<file path="src/rtl/pipe_hazard_ctrl_pkg.sv">
// Shared definitions for the pipeline hazard sequencer: FSM state encoding and
// the PAUSE opcode used when decoding instruction words.
package pipe_hazard_ctrl_pkg;

    typedef enum logic [1:0] {
        ST_RUN    = 2'd0,
        ST_DRAIN  = 2'd1,
        ST_HOLD   = 2'd2,
        ST_RESUME = 2'd3
    } state_e;

    // FENCE-class major opcode; PAUSE is encoded within it.
    localparam logic [6:0] PAUSE_OP = 7'b0001111;

    function automatic logic is_pause_op(input logic [6:0] opcode);
        return opcode == PAUSE_OP;
    endfunction

endpackage

</file>
<file path="src/rtl/pipe_hazard_ctrl_hazard_detect.sv">
// Load-use interlock compare: a load in E whose rd is read by the valid D instruction.
module hazard_detect #(
    parameter int unsigned REG_W = 5
) (
    input  logic             d_valid_i,
    input  logic [REG_W-1:0] d_rs1_i,
    input  logic [REG_W-1:0] d_rs2_i,
    input  logic             d_use_rs1_i,
    input  logic             d_use_rs2_i,
    input  logic             e_memtoreg_i,
    input  logic             e_writesreg_i,
    input  logic [REG_W-1:0] e_rd_i,
    output logic             load_use_o
);

    logic rs1_hit;
    logic rs2_hit;

    always_comb begin
        rs1_hit    = d_use_rs1_i && (d_rs1_i == e_rd_i);
        rs2_hit    = d_use_rs2_i && (d_rs2_i == e_rd_i);
        // x0 is hardwired zero, so a load targeting it never creates a dependency.
        load_use_o = e_memtoreg_i && e_writesreg_i && (e_rd_i != '0) &&
                     d_valid_i && (rs1_hit || rs2_hit);
    end

endmodule

</file>
<file path="src/rtl/pipe_hazard_ctrl.sv">
// Stall/flush sequencer for the 5-stage pipeline: load-use interlock, jump flush,
// and the PAUSE drain-and-hold sequence.
module pipe_hazard_ctrl
    import pipe_hazard_ctrl_pkg::*;
#(
    parameter int unsigned HOLD_CYCLES = 4,
    parameter int unsigned REG_W       = 5
) (
    input  logic             clk,
    input  logic             reset,
    input  logic             d_valid,
    input  logic             d_pause,
    input  logic [REG_W-1:0] d_rs1,
    input  logic [REG_W-1:0] d_rs2,
    input  logic             d_use_rs1,
    input  logic             d_use_rs2,
    input  logic             e_memtoreg,
    input  logic             e_writesreg,
    input  logic [REG_W-1:0] e_rd,
    input  logic             e_jump,
    output logic             stall_f,
    output logic             stall_d,
    output logic             flush_d,
    output logic             flush_e,
    output logic             pause_busy
);

    localparam int unsigned CNT_W = (HOLD_CYCLES > 1) ? $clog2(HOLD_CYCLES) : 1;

    state_e           state_q, state_d;
    logic [CNT_W-1:0] cnt_q, cnt_d;
    logic             v_e_q, v_m_q, v_w_q;
    logic             load_use;
    logic             sf, sd, fd, fe;

    hazard_detect #(.REG_W(REG_W)) u_hazard_detect (
        .d_valid_i     (d_valid),
        .d_rs1_i       (d_rs1),
        .d_rs2_i       (d_rs2),
        .d_use_rs1_i   (d_use_rs1),
        .d_use_rs2_i   (d_use_rs2),
        .e_memtoreg_i  (e_memtoreg),
        .e_writesreg_i (e_writesreg),
        .e_rd_i        (e_rd),
        .load_use_o    (load_use)
    );

    always_comb begin
        state_d = state_q;
        cnt_d   = cnt_q;
        sf      = 1'b0;
        sd      = 1'b0;
        fd      = 1'b0;
        fe      = 1'b0;
        unique case (state_q)
            ST_RUN: begin
                if (e_jump) begin
                    fd = 1'b1;
                    fe = 1'b1;
                end else if (load_use) begin
                    sf = 1'b1;
                    sd = 1'b1;
                    fe = 1'b1;
                end else if (d_valid && d_pause) begin
                    sf      = 1'b1;
                    sd      = 1'b1;
                    fe      = 1'b1;
                    state_d = ST_DRAIN;
                end
            end
            ST_DRAIN: begin
                // An older instruction redirecting squashes the PAUSE itself.
                if (e_jump) begin
                    fd      = 1'b1;
                    fe      = 1'b1;
                    state_d = ST_RUN;
                end else begin
                    sf = 1'b1;
                    sd = 1'b1;
                    fe = 1'b1;
                    if (!(v_e_q || v_m_q || v_w_q)) begin
                        state_d = ST_HOLD;
                        cnt_d   = CNT_W'(HOLD_CYCLES - 1);
                    end
                end
            end
            ST_HOLD: begin
                sf = 1'b1;
                sd = 1'b1;
                fe = 1'b1;
                if (cnt_q == '0) begin
                    state_d = ST_RESUME;
                end else begin
                    cnt_d = cnt_q - CNT_W'(1);
                end
            end
            ST_RESUME: begin
                fe      = 1'b1;
                state_d = ST_RUN;
            end
            default: state_d = ST_RUN;
        endcase
    end

    always_comb begin
        stall_f    = sf && !reset;
        stall_d    = sd && !reset;
        flush_d    = fd && !reset;
        flush_e    = fe && !reset;
        pause_busy = (state_q != ST_RUN);
    end

    always_ff @(posedge clk) begin
        if (reset) begin
            state_q <= ST_RUN;
            cnt_q   <= '0;
            v_e_q   <= 1'b0;
            v_m_q   <= 1'b0;
            v_w_q   <= 1'b0;
        end else begin
            state_q <= state_d;
            cnt_q   <= cnt_d;
            v_e_q   <= d_valid && !fe && !sd;
            v_m_q   <= v_e_q;
            v_w_q   <= v_m_q;
        end
    end

endmodule

</file>
<file path="config.mk">
export PLATFORM = ihp-sg13g2
export DESIGN_NAME = pipe_hazard_ctrl
export DESIGN_NICKNAME = d
export VERILOG_FILES = /design/src/rtl/pipe_hazard_ctrl_pkg.sv /design/src/rtl/pipe_hazard_ctrl_hazard_detect.sv /design/src/rtl/pipe_hazard_ctrl.sv
export SDC_FILE = /design/constraint.sdc
export NUM_CORES = 1
export LEC_CHECK = 0
export BUFFER_PORTS_ARGS = -buffer_cell sg13g2_buf_2
export CAP_MARGIN = 25
export CORE_AREA = 35 35 98 101
export DETAILED_ROUTE_END_ITERATION = 8
export DIE_AREA = 0 0 133 136
export GPL_ROUTABILITY_DRIVEN = 0
export PLACE_DENSITY = 0.43
export SLEW_MARGIN = 0
export SYNTH_ARGS = -nofsm -noshare
export SYNTH_HDL_FRONTEND = slang
export SYNTH_SLANG_ARGS = --single-unit
</file>
<file path="constraint.sdc">
create_clock -name clk -period 1.1 [get_ports clk]
set_input_delay 0.165 -clock clk [delete_from_list [all_inputs] [get_ports clk]]
set_output_delay 0.165 -clock clk [all_outputs]
set_load 0.03 [all_outputs]
</file>
==> out/qor.yml, run 1 <==
clock_network:
  htreeDepth: 1
  cts_made_buffers: 3
  cts_buffer_depth: 2
  holdBufCountCts: 0
  clock_latency_ns: 0.15
  cts_tree: "done"
  cts_root_buf: "buf_2"
  clk_pin_slew_ns: 0.04
  postCtsSetupBuffers: 0
  clkSinkCount: 7
worst_setup_path:
  path_cells: "buf_16, xor2_1, nor4_2, a22oi_1, or2_1, a21oi_2, buf_8"
  crit_path_end: "stall_d"
  startpoint_type: "primary input"
  reg2reg_from: "state_q[1]$_SDFFE_PP0P_"
  path_depth: 7
  path_max_fanout: 3
  path_class: "primary input to output pin"
  crit_path_end_kind: "output pin"
  cp_data_arrival_time_ns: 0.95
  r2r_slack_ns: 0.27
  r2r-end: "cnt_q[0]$_SDFFE_PP0P_"
  ff2ff_path_depth: 4
  cpLargestDelayFamily: "simple AND/OR/NAND/NOR gates"
  cp_num_buf_inv: 2
  critPathMaxStageDelay_ns: 0.15
  setup.worst_path.start: "e_rd[4]"
  crit_slowest_cell: "nor4_2"
  required_ns: 0.94
power:
  finalPower_mw: 0.6073
  p_sw_frac: 0.1971
  power_frac_clock: 0.185
  p_per_area_nw_per_um2: 419.9
  power.ir.vdd_worst_uv: 2117
  p_sw_mw: 0.1197
  seq_power_share: 0.584
  p_int_mw: 0.4874
  leakage_nw: 153.1
  pwr-share-comb: 0.231
sta:
  finalSetupViolCount: 2
  fin_ws_ns: -0.01335
  drv_fanout: 0
  fmax_ghz: 0.8982
  setup_tns_ns: -0.02626
  relSlewSlack: 0.9381
  finalHoldViolations: 0
  slew_violations: 0
  hold_ws_ns: 0.1664
  tightest_slew_ns: 0.1552
  fin_skew_ns: 0.0009814
  period_minus_slack_ns: 1.113
  min_period_over_period: 1.012
  rsz0062_at_grt: "yes"
job:
  maxCapViolCount: 0
floorplan:
  start_util: 0.2452
  chipWidth_microns: 133
  core_area_sq_um: 3803
  die_h_microns: 136
  dieArea_sq_um: 18090
  num_rows: 16
  ioPinCount: 29
  tap_cells: 0
drt:
  dr_wl_metal3_microns: 1219
  wl_per_cell_microns: 25.94
  wl_microns: 2750
  ant_nets: 0
  metal2_length_microns: 1530
  dr_total_vias: 523
  remaining_drc_errors: 0
  dr.first_iter.drc_count: 19
  avgViaCountPerCell: 4.934
  dr.pass1.iters: 4
  wl_metal4_microns: 0
grt:
  grt_pass1_vias: 586
  grt_remaining_overflow: 0
  grt_max_degree: 9
  grtUsageTotal: 0.02175
  grt_pass1_wl_microns: 3996
  grt_antenna_before_repair: 0
final_layout:
  layout-drive-gt1-share: 0.3491
  fillers: 265
  register_area_sq_um: 342.9
  multi_input_area_sq_um: 573.4
  fin_util: 0.3802
  areaGrowthSynthToFinish_pct: 55.06
  layout.nets: 131
  diodes: 0
outcome:
  outcome: "finished with violations"
  violations: "setup timing"
yosys:
  synth-seq-cells: 7
  syn_avg_cell_area_sq_um: 14.80
  netlist_area_sq_um: 932.6
  synth_seq_area_share: 0.3677
  synth_warnings: 1
  synth_cell_type_count: 22
  ys.flop_type: "dfrbpq_1"
  synth_cells: 63
placed_design:
  port_buffers: 28
  dp_hpwl_microns: 2450
worst_hold_path:
  hold_class: "primary input to flop"
  hold_start: "d_pause"
[metrics by stage]
step | cell area [sq um] | worst slack (ns) | instances
after floorplan | 992.5 | 0.001664 | 69
after global placement | 1266 | -0.03957 | 102
after detailed placement | 1266 | -0.03994 | 102
after CTS | 1421 | -0.03207 | 106
after global routing | 1446 | -0.1048 | 106
final | 1446 | -0.01335 | 106
[worst min path at each step]
stage	slack (ns)	endpoint	depth (start not counted)
3_3_place_gp	0.26	v_w_q$_SDFF_PP0_	1
3_5_place_dp	0.26	v_w_q$_SDFF_PP0_	1
6_report	0.17	v_e_q$_SDFF_PP0_	2
5_1_grt	0.15	v_e_q$_SDFF_PP0_	2
2_1_floorplan	0.22	v_e_q$_SDFF_PP0_	1
4_1_cts	0.16	v_e_q$_SDFF_PP0_	2
[synth_stat cells (all sizes together) (3+ instances only)]
| library cell | count | share of area |
|---|---|---|
| nand2 | 3 | 0.023 |
| a21oi | 7 | 0.080 |
| o21ai | 4 | 0.039 |
| nor2 | 4 | 0.031 |
| nor4 | 5 | 0.082 |
| nor2b | 5 | 0.049 |
| xor2 | 8 | 0.12 |
| dfrbpq | 7 | 0.37 |
[sequential cells by signal (all words and copies together), names as in the netlist]
register and count:
state_q 2, v_m_q 1, v_e_q 1, v_w_q 1, cnt_q 2
[cell usage in the layout, fill, tap and decap left out]
| cell | Yosys | layout |
|---|---|---|
| nand2b_1 | 2 | 2 |
| xnor2_1 | 2 | 2 |
| and2_1 | 2 | 2 |
| xor2_1 | 8 | 8 |
| o21ai_1 | 4 | 4 |
| buf_16 | 0 | 2 |
| a22oi_1 | 1 | 1 |
| dfrbpq_1 | 7 | 7 |
| or2_1 | 2 | 2 |
| nor3_1 | 2 | 2 |
| buf_2 | 0 | 25 |
| nor2_1 | 4 | 4 |
| nor4_2 | 2 | 3 |
| nor4_1 | 3 | 2 |
| tiehi | 1 | 7 |
| buf_8 | 0 | 4 |
| a221oi_1 | 1 | 1 |
| nand3_1 | 1 | 1 |
| nand4_1 | 2 | 2 |
| a21oi_2 | 2 | 3 |
| a21oi_1 | 5 | 4 |
| inv_1 | 2 | 3 |
| nor2b_1 | 5 | 5 |
| buf_1 | 2 | 7 |
| nand2_1 | 3 | 3 |
[routing by layer]
metal	track usage	share of wire
Metal5	0	0
Metal3	0.03674	0.44
Metal4	0	0
Metal2	0.05198	0.56
[power by group through the flow]
stage | logic, mW | clock network, mW | registers (mW)
2_1_floorplan | 0.0632 | 0 | 0.360
3_3_place_gp | 0.116 | 0 | 0.359
3_5_place_dp | 0.116 | 0 | 0.359
4_1_cts | 0.137 | 0.119 | 0.354
5_1_grt | 0.153 | 0.130 | 0.354
6_report | 0.140 | 0.112 | 0.355
[cell type report]
cell class | instances | area share
Sequential cell | 7 | 0.2371
Timing Repair Buffer | 35 | 0.3011
Clock buffer | 3 | 0.01882
Tie cell | 7 | 0.03513
Inverter | 2 | 0.007528
Clock inverter | 1 | 0.003764
Multi-Input combinational cell | 51 | 0.3965
[cell families after synthesis]
| kind of cell | count (synthesis) | synth area share |
|---|---|---|
| other cells | 1 | 0.007782 |
| simple gates | 28 | 0.2957 |
| compound gates | 13 | 0.1459 |
| flops | 7 | 0.3677 |
| xor+xnor | 10 | 0.1556 |
| buf+inv | 4 | 0.02724 |
[worst reg2reg max path: stages, from the launching register on]
cell      delay, ns
dfrbpq_1       0.18
buf_1          0.13
nor2b_1        0.15
a21oi_1        0.09
a221oi_1       0.14
[what timing repair did]
item / in CTS / in global routing
pin swaps: 6 / 1
resized for setup: 10 / 3
setup endpoints to repair: 3 / 3
Power figures use the tool's default switching activity.
==> inputs of run 2 (changes only) <==
==> constraint.sdc (replaced) <==
create_clock -name clk -period 1.1 [get_ports clk]
set_input_delay 0.22 -clock clk [delete_from_list [all_inputs] [get_ports clk]]
set_output_delay 0.22 -clock clk [all_outputs]
set_load 0.03 [all_outputs]
==> run 2 against run 1 <==
  * The flow still finishes with violations (setup timing)
  * Final area up 2.5%
  * Combinational power up 3%
  * Total power up 0.57%
  * Via count up 0.76%
  * Critical endpoint unchanged
  * Critical path depth unchanged
  * Die area unchanged
  * Cell count up 3.8%
  * Register-to-register slack about the same
  * Highest routed layer unchanged
  * Core utilization up 0.95 points
  * Sequential power about the same
  * First-iteration DRC count up 58%
==> out/qor.yml, run 2 (synthesis gave the netlist of run 1 again) <==
floorplan:
  dieArea_sq_um: 18090  # unchanged
  die_h_microns: 136  # unchanged
  chipWidth_microns: 133  # unchanged
  tap_cells: 0  # unchanged
  start_util: 0.2452  # unchanged
  num_rows: 16  # unchanged
  ioPinCount: 29  # unchanged
  core_area_sq_um: 3803  # unchanged
final_layout:
  postLayoutCellArea_sq_um: 1482  # +2.5%
  diodes: 0  # unchanged
  layout.nets: 135  # +3.1%
  layout-drive-gt1-share: 0.3455  # -0.003602
  layout_commonest_cell: "buf_2"
  areaGrowthSynthToFinish_pct: 58.95
  reg_top3: "cnt_q x2, state_q x2"
  fillers: 250  # -5.7%
  final_cell_mix: "24 x buf_2, 10 x buf_1, 8 x xor2_1"
  fin_util: 0.3898  # +0.009542
grt:
  grtUsageTotal: 0.02147  # -0.0002767
  grt_remaining_overflow: 0  # unchanged
  grt_antenna_before_repair: 0  # unchanged
  grt_pass1_wl_microns: 3996  # unchanged
  grt_max_degree: 8  # -1
  grt_pass1_vias: 597  # +1.9%
sta:
  slew_violations: 0  # unchanged
  tightest_slew_ns: 0.1529  # -0.002357 ns
  fmax_ghz: 0.8083  # -10%
  finalHoldViolations: 0  # unchanged
  period_minus_slack_ns: 1.237  # +0.1238 ns
  relSlewSlack: 0.9390  # +0.0009400
  fin_ws_ns: -0.1372  # -0.1238 ns
  setup_tns_ns: -0.3642  # -0.3380 ns
  min_period_over_period: 1.125  # +0.1126
  finalSetupViolCount: 3  # +1
  fin_skew_ns: 0.0003365  # -0.0006449 ns
  rsz0062_at_grt: "yes"
  drv_fanout: 0  # unchanged
drt:
  ant_nets: 0  # unchanged
  remaining_drc_errors: 0  # unchanged
  wl_microns: 2795  # +1.6%
  metal2_length_microns: 1756  # +15%
  wl_metal4_microns: 0  # unchanged
  dr_total_vias: 527  # +0.76%
  dr.pass1.iters: 3  # -1
  dr_wl_metal3_microns: 1039  # -15%
  dr.first_iter.drc_count: 30  # +11
  wl_per_cell_microns: 25.41  # -2.1%
  avgViaCountPerCell: 4.791  # -2.9%
power:
  seq_power_share: 0.581  # -0.003
  p_int_mw: 0.4906  # +0.65%
  pwr-share-comb: 0.236  # +0.005
  p_per_area_nw_per_um2: 412.0  # -1.9%
  p_sw_mw: 0.1200  # +0.24%
  power.ir.vdd_worst_uv: 2067  # -2.4%
  leakage_nw: 153.9  # +0.49%
  p_sw_frac: 0.1964  # -0.0006526
  power_frac_clock: 0.184  # about the same
  finalPower_mw: 0.6107  # +0.57%
worst_setup_path:
  cp_num_buf_inv: 2  # unchanged
  critPathMaxStageDelay_ns: 0.15  # about the same
  path_class: "primary input to output pin"
  cpLargestDelayFamily: "simple AND/OR/NAND/NOR gates"
  path_cells: "buf_8, xor2_1, nor4_2, a22oi_1, or2_1, a21oi_2, buf_8"
  cpMostUsedCell: "buf_8"
  cp_data_arrival_time_ns: 1.02  # +0.07 ns
  startpoint_type: "primary input"
  crit_path_end_kind: "output pin"
  r2r_slack_ns: 0.28  # about the same
  required_ns: 0.88  # -0.06 ns
  path_max_fanout: 3  # unchanged
  crit_slowest_cell: "nor4_2"
placed_design:
  dpl_cell_area_sq_um: 1266  # unchanged
  port_buffers: 28  # unchanged
  dp_slack_ns: -0.1511  # -0.1112 ns
  dp_hpwl_microns: 2422  # -1.1%
clock_network:
  cts_made_buffers: 3  # unchanged
  htreeDepth: 1  # unchanged
  holdBufCountCts: 0  # unchanged
  cts_root_buf: "buf_2"
  clkSinkCount: 7  # unchanged
  cts_tree: "done"
  clk_pin_slew_ns: 0.04  # about the same
  clock_latency_ns: 0.15  # about the same
  cts_buffer_depth: 2  # unchanged
worst_hold_path:
  hold_class: "primary input to flop"
outcome:
  outcome: "finished with violations"
  violations: "setup timing"
job:
  maxCapViolCount: 0  # unchanged
==> run 2: power groups by stage <==
stage | registers, mW | logic [mW] | clock network [mW]
floorplan | 0.360 | 0.0632 | 0
global placement | 0.359 | 0.117 | 0
detailed placement | 0.359 | 0.117 | 0
CTS | 0.354 | 0.134 | 0.117
global route | 0.354 | 0.157 | 0.125
finish | 0.355 | 0.144 | 0.112
==> run 2: final timing paths <==
kind                      startpoint               endpoint  depth (start not counted)
max                          e_rd[4]                stall_d                          7
min                          d_pause       v_e_q$_SDFF_PP0_                          2
max reg2reg  state_q[1]$_SDFFE_PP0P_  cnt_q[0]$_SDFFE_PP0P_                          4
min reg2reg         v_m_q$_SDFF_PP0_       v_w_q$_SDFF_PP0_                          1
==> run 2: final cells by class <==
type                            instances  area [sq um]  share of cell area
Clock inverter                          1         5.443            0.003672
Inverter                                2         10.89            0.007344
Tie cell                                7         50.80             0.03427
Sequential cell                         7         342.9              0.2313
Clock buffer                            3         27.22             0.01836
Multi-Input combinational cell         51         571.5              0.3856
Timing Repair Buffer                   39         473.6              0.3195
==> run 2: what timing repair did <==
action | in CTS | in global routing
resized for setup | 7 | 8
endpoints found under the setup margin | 3 | 5
pin swaps | 2 | 9
setup buffers | 7 | 0
==> run 2: metrics by stage <==
step | instances | hold WS [ns]
2_1_floorplan | 69 | 0.2576
3_5_place_dp | 102 | 0.2712
3_3_place_gp | 102 | 0.2716
5_1_grt | 110 | 0.2190
4_1_cts | 113 | 0.2069
6_report | 110 | 0.2188
==> run 2: layer usage <==
layer | part of all wire | vias to the layer above | track usage
Metal5 | 0 | - | 0
Metal4 | 0 | 0 | 0
Metal3 | 0.37 | 0 | 0.03205
Metal1 | - | 313 | -
Metal2 | 0.63 | 214 | 0.05680
==> inputs of run 3 (changes only) <==
==> constraint.sdc (replaced) <==
create_clock -name clk -period 1.1 [get_ports clk]
set_input_delay 0.22 -clock clk [delete_from_list [all_inputs] [get_ports clk]]
set_output_delay 0.22 -clock clk [all_outputs]
set_load 0.005 [all_outputs]
==> run 3 against run 2 <==
  * The run still ends with setup timing unresolved
  * Largest power group unchanged
  * Non-clock buffer count grew 2
  * Die area is the same
  * Highest routed layer is now Metal5
  * Critical path type unchanged
  * Clock-buffer cell count is the same
  * Largest cell class unchanged
==> out/qor.yml, run 3 (synthesis gave the netlist of run 1 again) <==
clock_network:
  clkSinkCount: 7  # unchanged
  clk_pin_slew_ns: 0.04  # about the same
  cts_made_buffers: 3  # unchanged
  clock_latency_ns: 0.15  # about the same
  cts_buffer_depth: 2  # unchanged
  cts_root_buf: "buf_2"
  htreeDepth: 1  # unchanged
  holdBufCountCts: 0  # unchanged
  cts_tree: "done"
worst_setup_path:
  required_ns: 0.88  # about the same
  cp_num_buf_inv: 2  # unchanged
  startpoint_type: "primary input"
  crit_path_end_kind: "output pin"
  crit_slowest_cell: "nor4_2"
  path_cells: "buf_16, xor2_1, nor4_2, a22oi_1, or2_1, a21oi_2, buf_2"
  cpLargestDelayFamily: "simple AND/OR/NAND/NOR gates"
  reg2reg_from: "state_q[0]$_SDFFE_PP0P_"
  path_class: "primary input to output pin"
  r2r-end: "state_q[0]$_SDFFE_PP0P_"
  cp_data_arrival_time_ns: 0.99  # -0.03 ns
  r2r_slack_ns: 0.29  # about the same
  critPathMaxStageDelay_ns: 0.16  # about the same
  path_max_fanout: 3  # unchanged
  path_depth: 7  # unchanged
  ff2ff_path_depth: 6  # +2
floorplan:
  chipWidth_microns: 133  # unchanged
  tap_cells: 0  # unchanged
  start_util: 0.2452  # unchanged
  core_area_sq_um: 3803  # unchanged
  num_rows: 16  # unchanged
  die_h_microns: 136  # unchanged
  ioPinCount: 29  # unchanged
  dieArea_sq_um: 18090  # unchanged
final_layout:
  fin_util: 0.3721  # -0.01765
  postLayoutCellArea_sq_um: 1415  # -4.5%
  reg_top3: "cnt_q x2, state_q x2"
  multi_input_area_sq_um: 557.0  # -2.5%
  register_area_sq_um: 342.9  # unchanged
  layout.nets: 137  # +1.5%
  diodes: 0  # unchanged
  fillers: 259  # +3.6%
  final_cell_mix: "29 x buf_2, 13 x buf_1, 8 x xor2_1, 7 x dfrbpq_1, 7 x tiehi"
  layout_commonest_cell: "buf_2"
  areaGrowthSynthToFinish_pct: 51.75
  layout-drive-gt1-share: 0.3125  # -0.03295
power:
  p_per_area_nw_per_um2: 418.4  # +1.5%
  power.ir.vdd_worst_uv: 1014  # -51%
  finalPower_mw: 0.5921  # -3.0%
  leakage_nw: 154.9  # +0.69%
drt:
  wl_per_cell_microns: 25.54  # +0.53%
  wl_microns: 2861  # +2.4%
  remaining_drc_errors: 0  # unchanged
  dr_wl_metal3_microns: 1537  # +48%
  avgViaCountPerCell: 4.750  # -0.85%
  metal2_length_microns: 1283  # -27%
  dr_total_vias: 532  # +0.95%
  ant_nets: 0  # unchanged
  dr.first_iter.drc_count: 13  # -57%
  top_layer: "Metal5"
  dr.pass1.iters: 4  # +1
  wl_metal4_microns: 38  # +38 microns
worst_hold_path:
  hold_class: "primary input to flop"
  hold_end: "v_e_q$_SDFF_PP0_"
  hold_depth: 2  # unchanged
  hold_start: "d_pause"
placed_design:
  dp_slack_ns: -0.1394  # +0.01170 ns
  dp_hpwl_microns: 2436  # +0.59%
  port_buffers: 28  # unchanged
  dpl_cell_area_sq_um: 1274  # +0.57%
grt:
  grt_max_degree: 8  # unchanged
  grt_pass1_wl_microns: 4140  # +3.6%
  grt_pass1_vias: 590  # -1.2%
  grt_antenna_before_repair: 0  # unchanged
  grtUsageTotal: 0.02208  # +0.0006088
  grt_remaining_overflow: 0  # unchanged
outcome:
  outcome: "finished with violations"
  violations: "setup timing"
sta:
  drv_fanout: 0  # unchanged
  period_minus_slack_ns: 1.207  # -0.02992 ns
  relSlewSlack: 0.9417  # +0.002675
  finalSetupViolCount: 5  # +2
  finalHoldViolations: 0  # unchanged
  slew_violations: 0  # unchanged
  rsz0062_at_grt: "yes"
  min_period_over_period: 1.098  # -0.02720
  fin_skew_ns: 0.0001246  # -0.0002119 ns
  fin_ws_ns: -0.1073  # +0.02992 ns
  hold_ws_ns: 0.1987  # -0.02016 ns
  tightest_slew_ns: 0.1462  # -0.006708 ns
  fmax_ghz: 0.8283  # +2.5%
job:
  maxCapViolCount: 0  # unchanged
-- run 3: what timing repair did --
action                                  CTS  global route
setup buffers                             5             0
pin swaps                                 6             4
endpoints found under the setup margin    3             5
gates resized for setup                   2             2
-- run 3: worst register-to-register path: cells and delay by family, from the launching register on --
kind	cells	stage delay, ns
flip-flops	1	0.18
buffers and inverters	2	0.17
AND/OR/NAND/NOR	2	0.21
AO/OA/AOI/OAI	2	0.12
-- run 3: worst max-delay path by stage --
stage / slack (ns) / from / endpoint
5_1_grt: -0.17 / e_rd[0] / stall_d
4_1_cts: -0.11 / e_rd[4] / stall_d
3_3_place_gp: -0.11 / e_rd[0] / stall_d
2_1_floorplan: 0.03 / d_rs1[0] / stall_f
6_report: -0.11 / e_rd[4] / stall_d
3_5_place_dp: -0.14 / e_rd[0] / stall_d
-- run 3: per-stage QoR --
step                      instances  TNS (ns)
after floorplan                  69         0
after global placement          103   -0.3204
after detailed placement        103   -0.3765
after CTS                       112   -0.4076
after global routing            112   -0.7598
final                           112   -0.4604
-- run 3: where the power goes --
group | internal (mW) | switching (mW)
clock network | 0.0565 | 0.0605
registers | 0.352 | 0.00276
logic | 0.0697 | 0.0505
-- run 3: metal layers --
| layer | track usage | vias to the layer above |
|---|---|---|
| Metal5 | 0 | - |
| Metal4 | 0.002282 | 2 |
| Metal3 | 0.04143 | 8 |
| Metal2 | 0.04513 | 207 |
| Metal1 | - | 315 |
-- run 3: cell type report --
| class | count | area share |
|---|---|---|
| inverters | 2 | 0.007692 |
| repair buffers | 41 | 0.2974 |
| multi-input cells | 51 | 0.3936 |
| flip-flops and latches | 7 | 0.2423 |
| tie cells | 7 | 0.03590 |
| clock buffers | 3 | 0.01923 |
| clock inverters | 1 | 0.003846 |
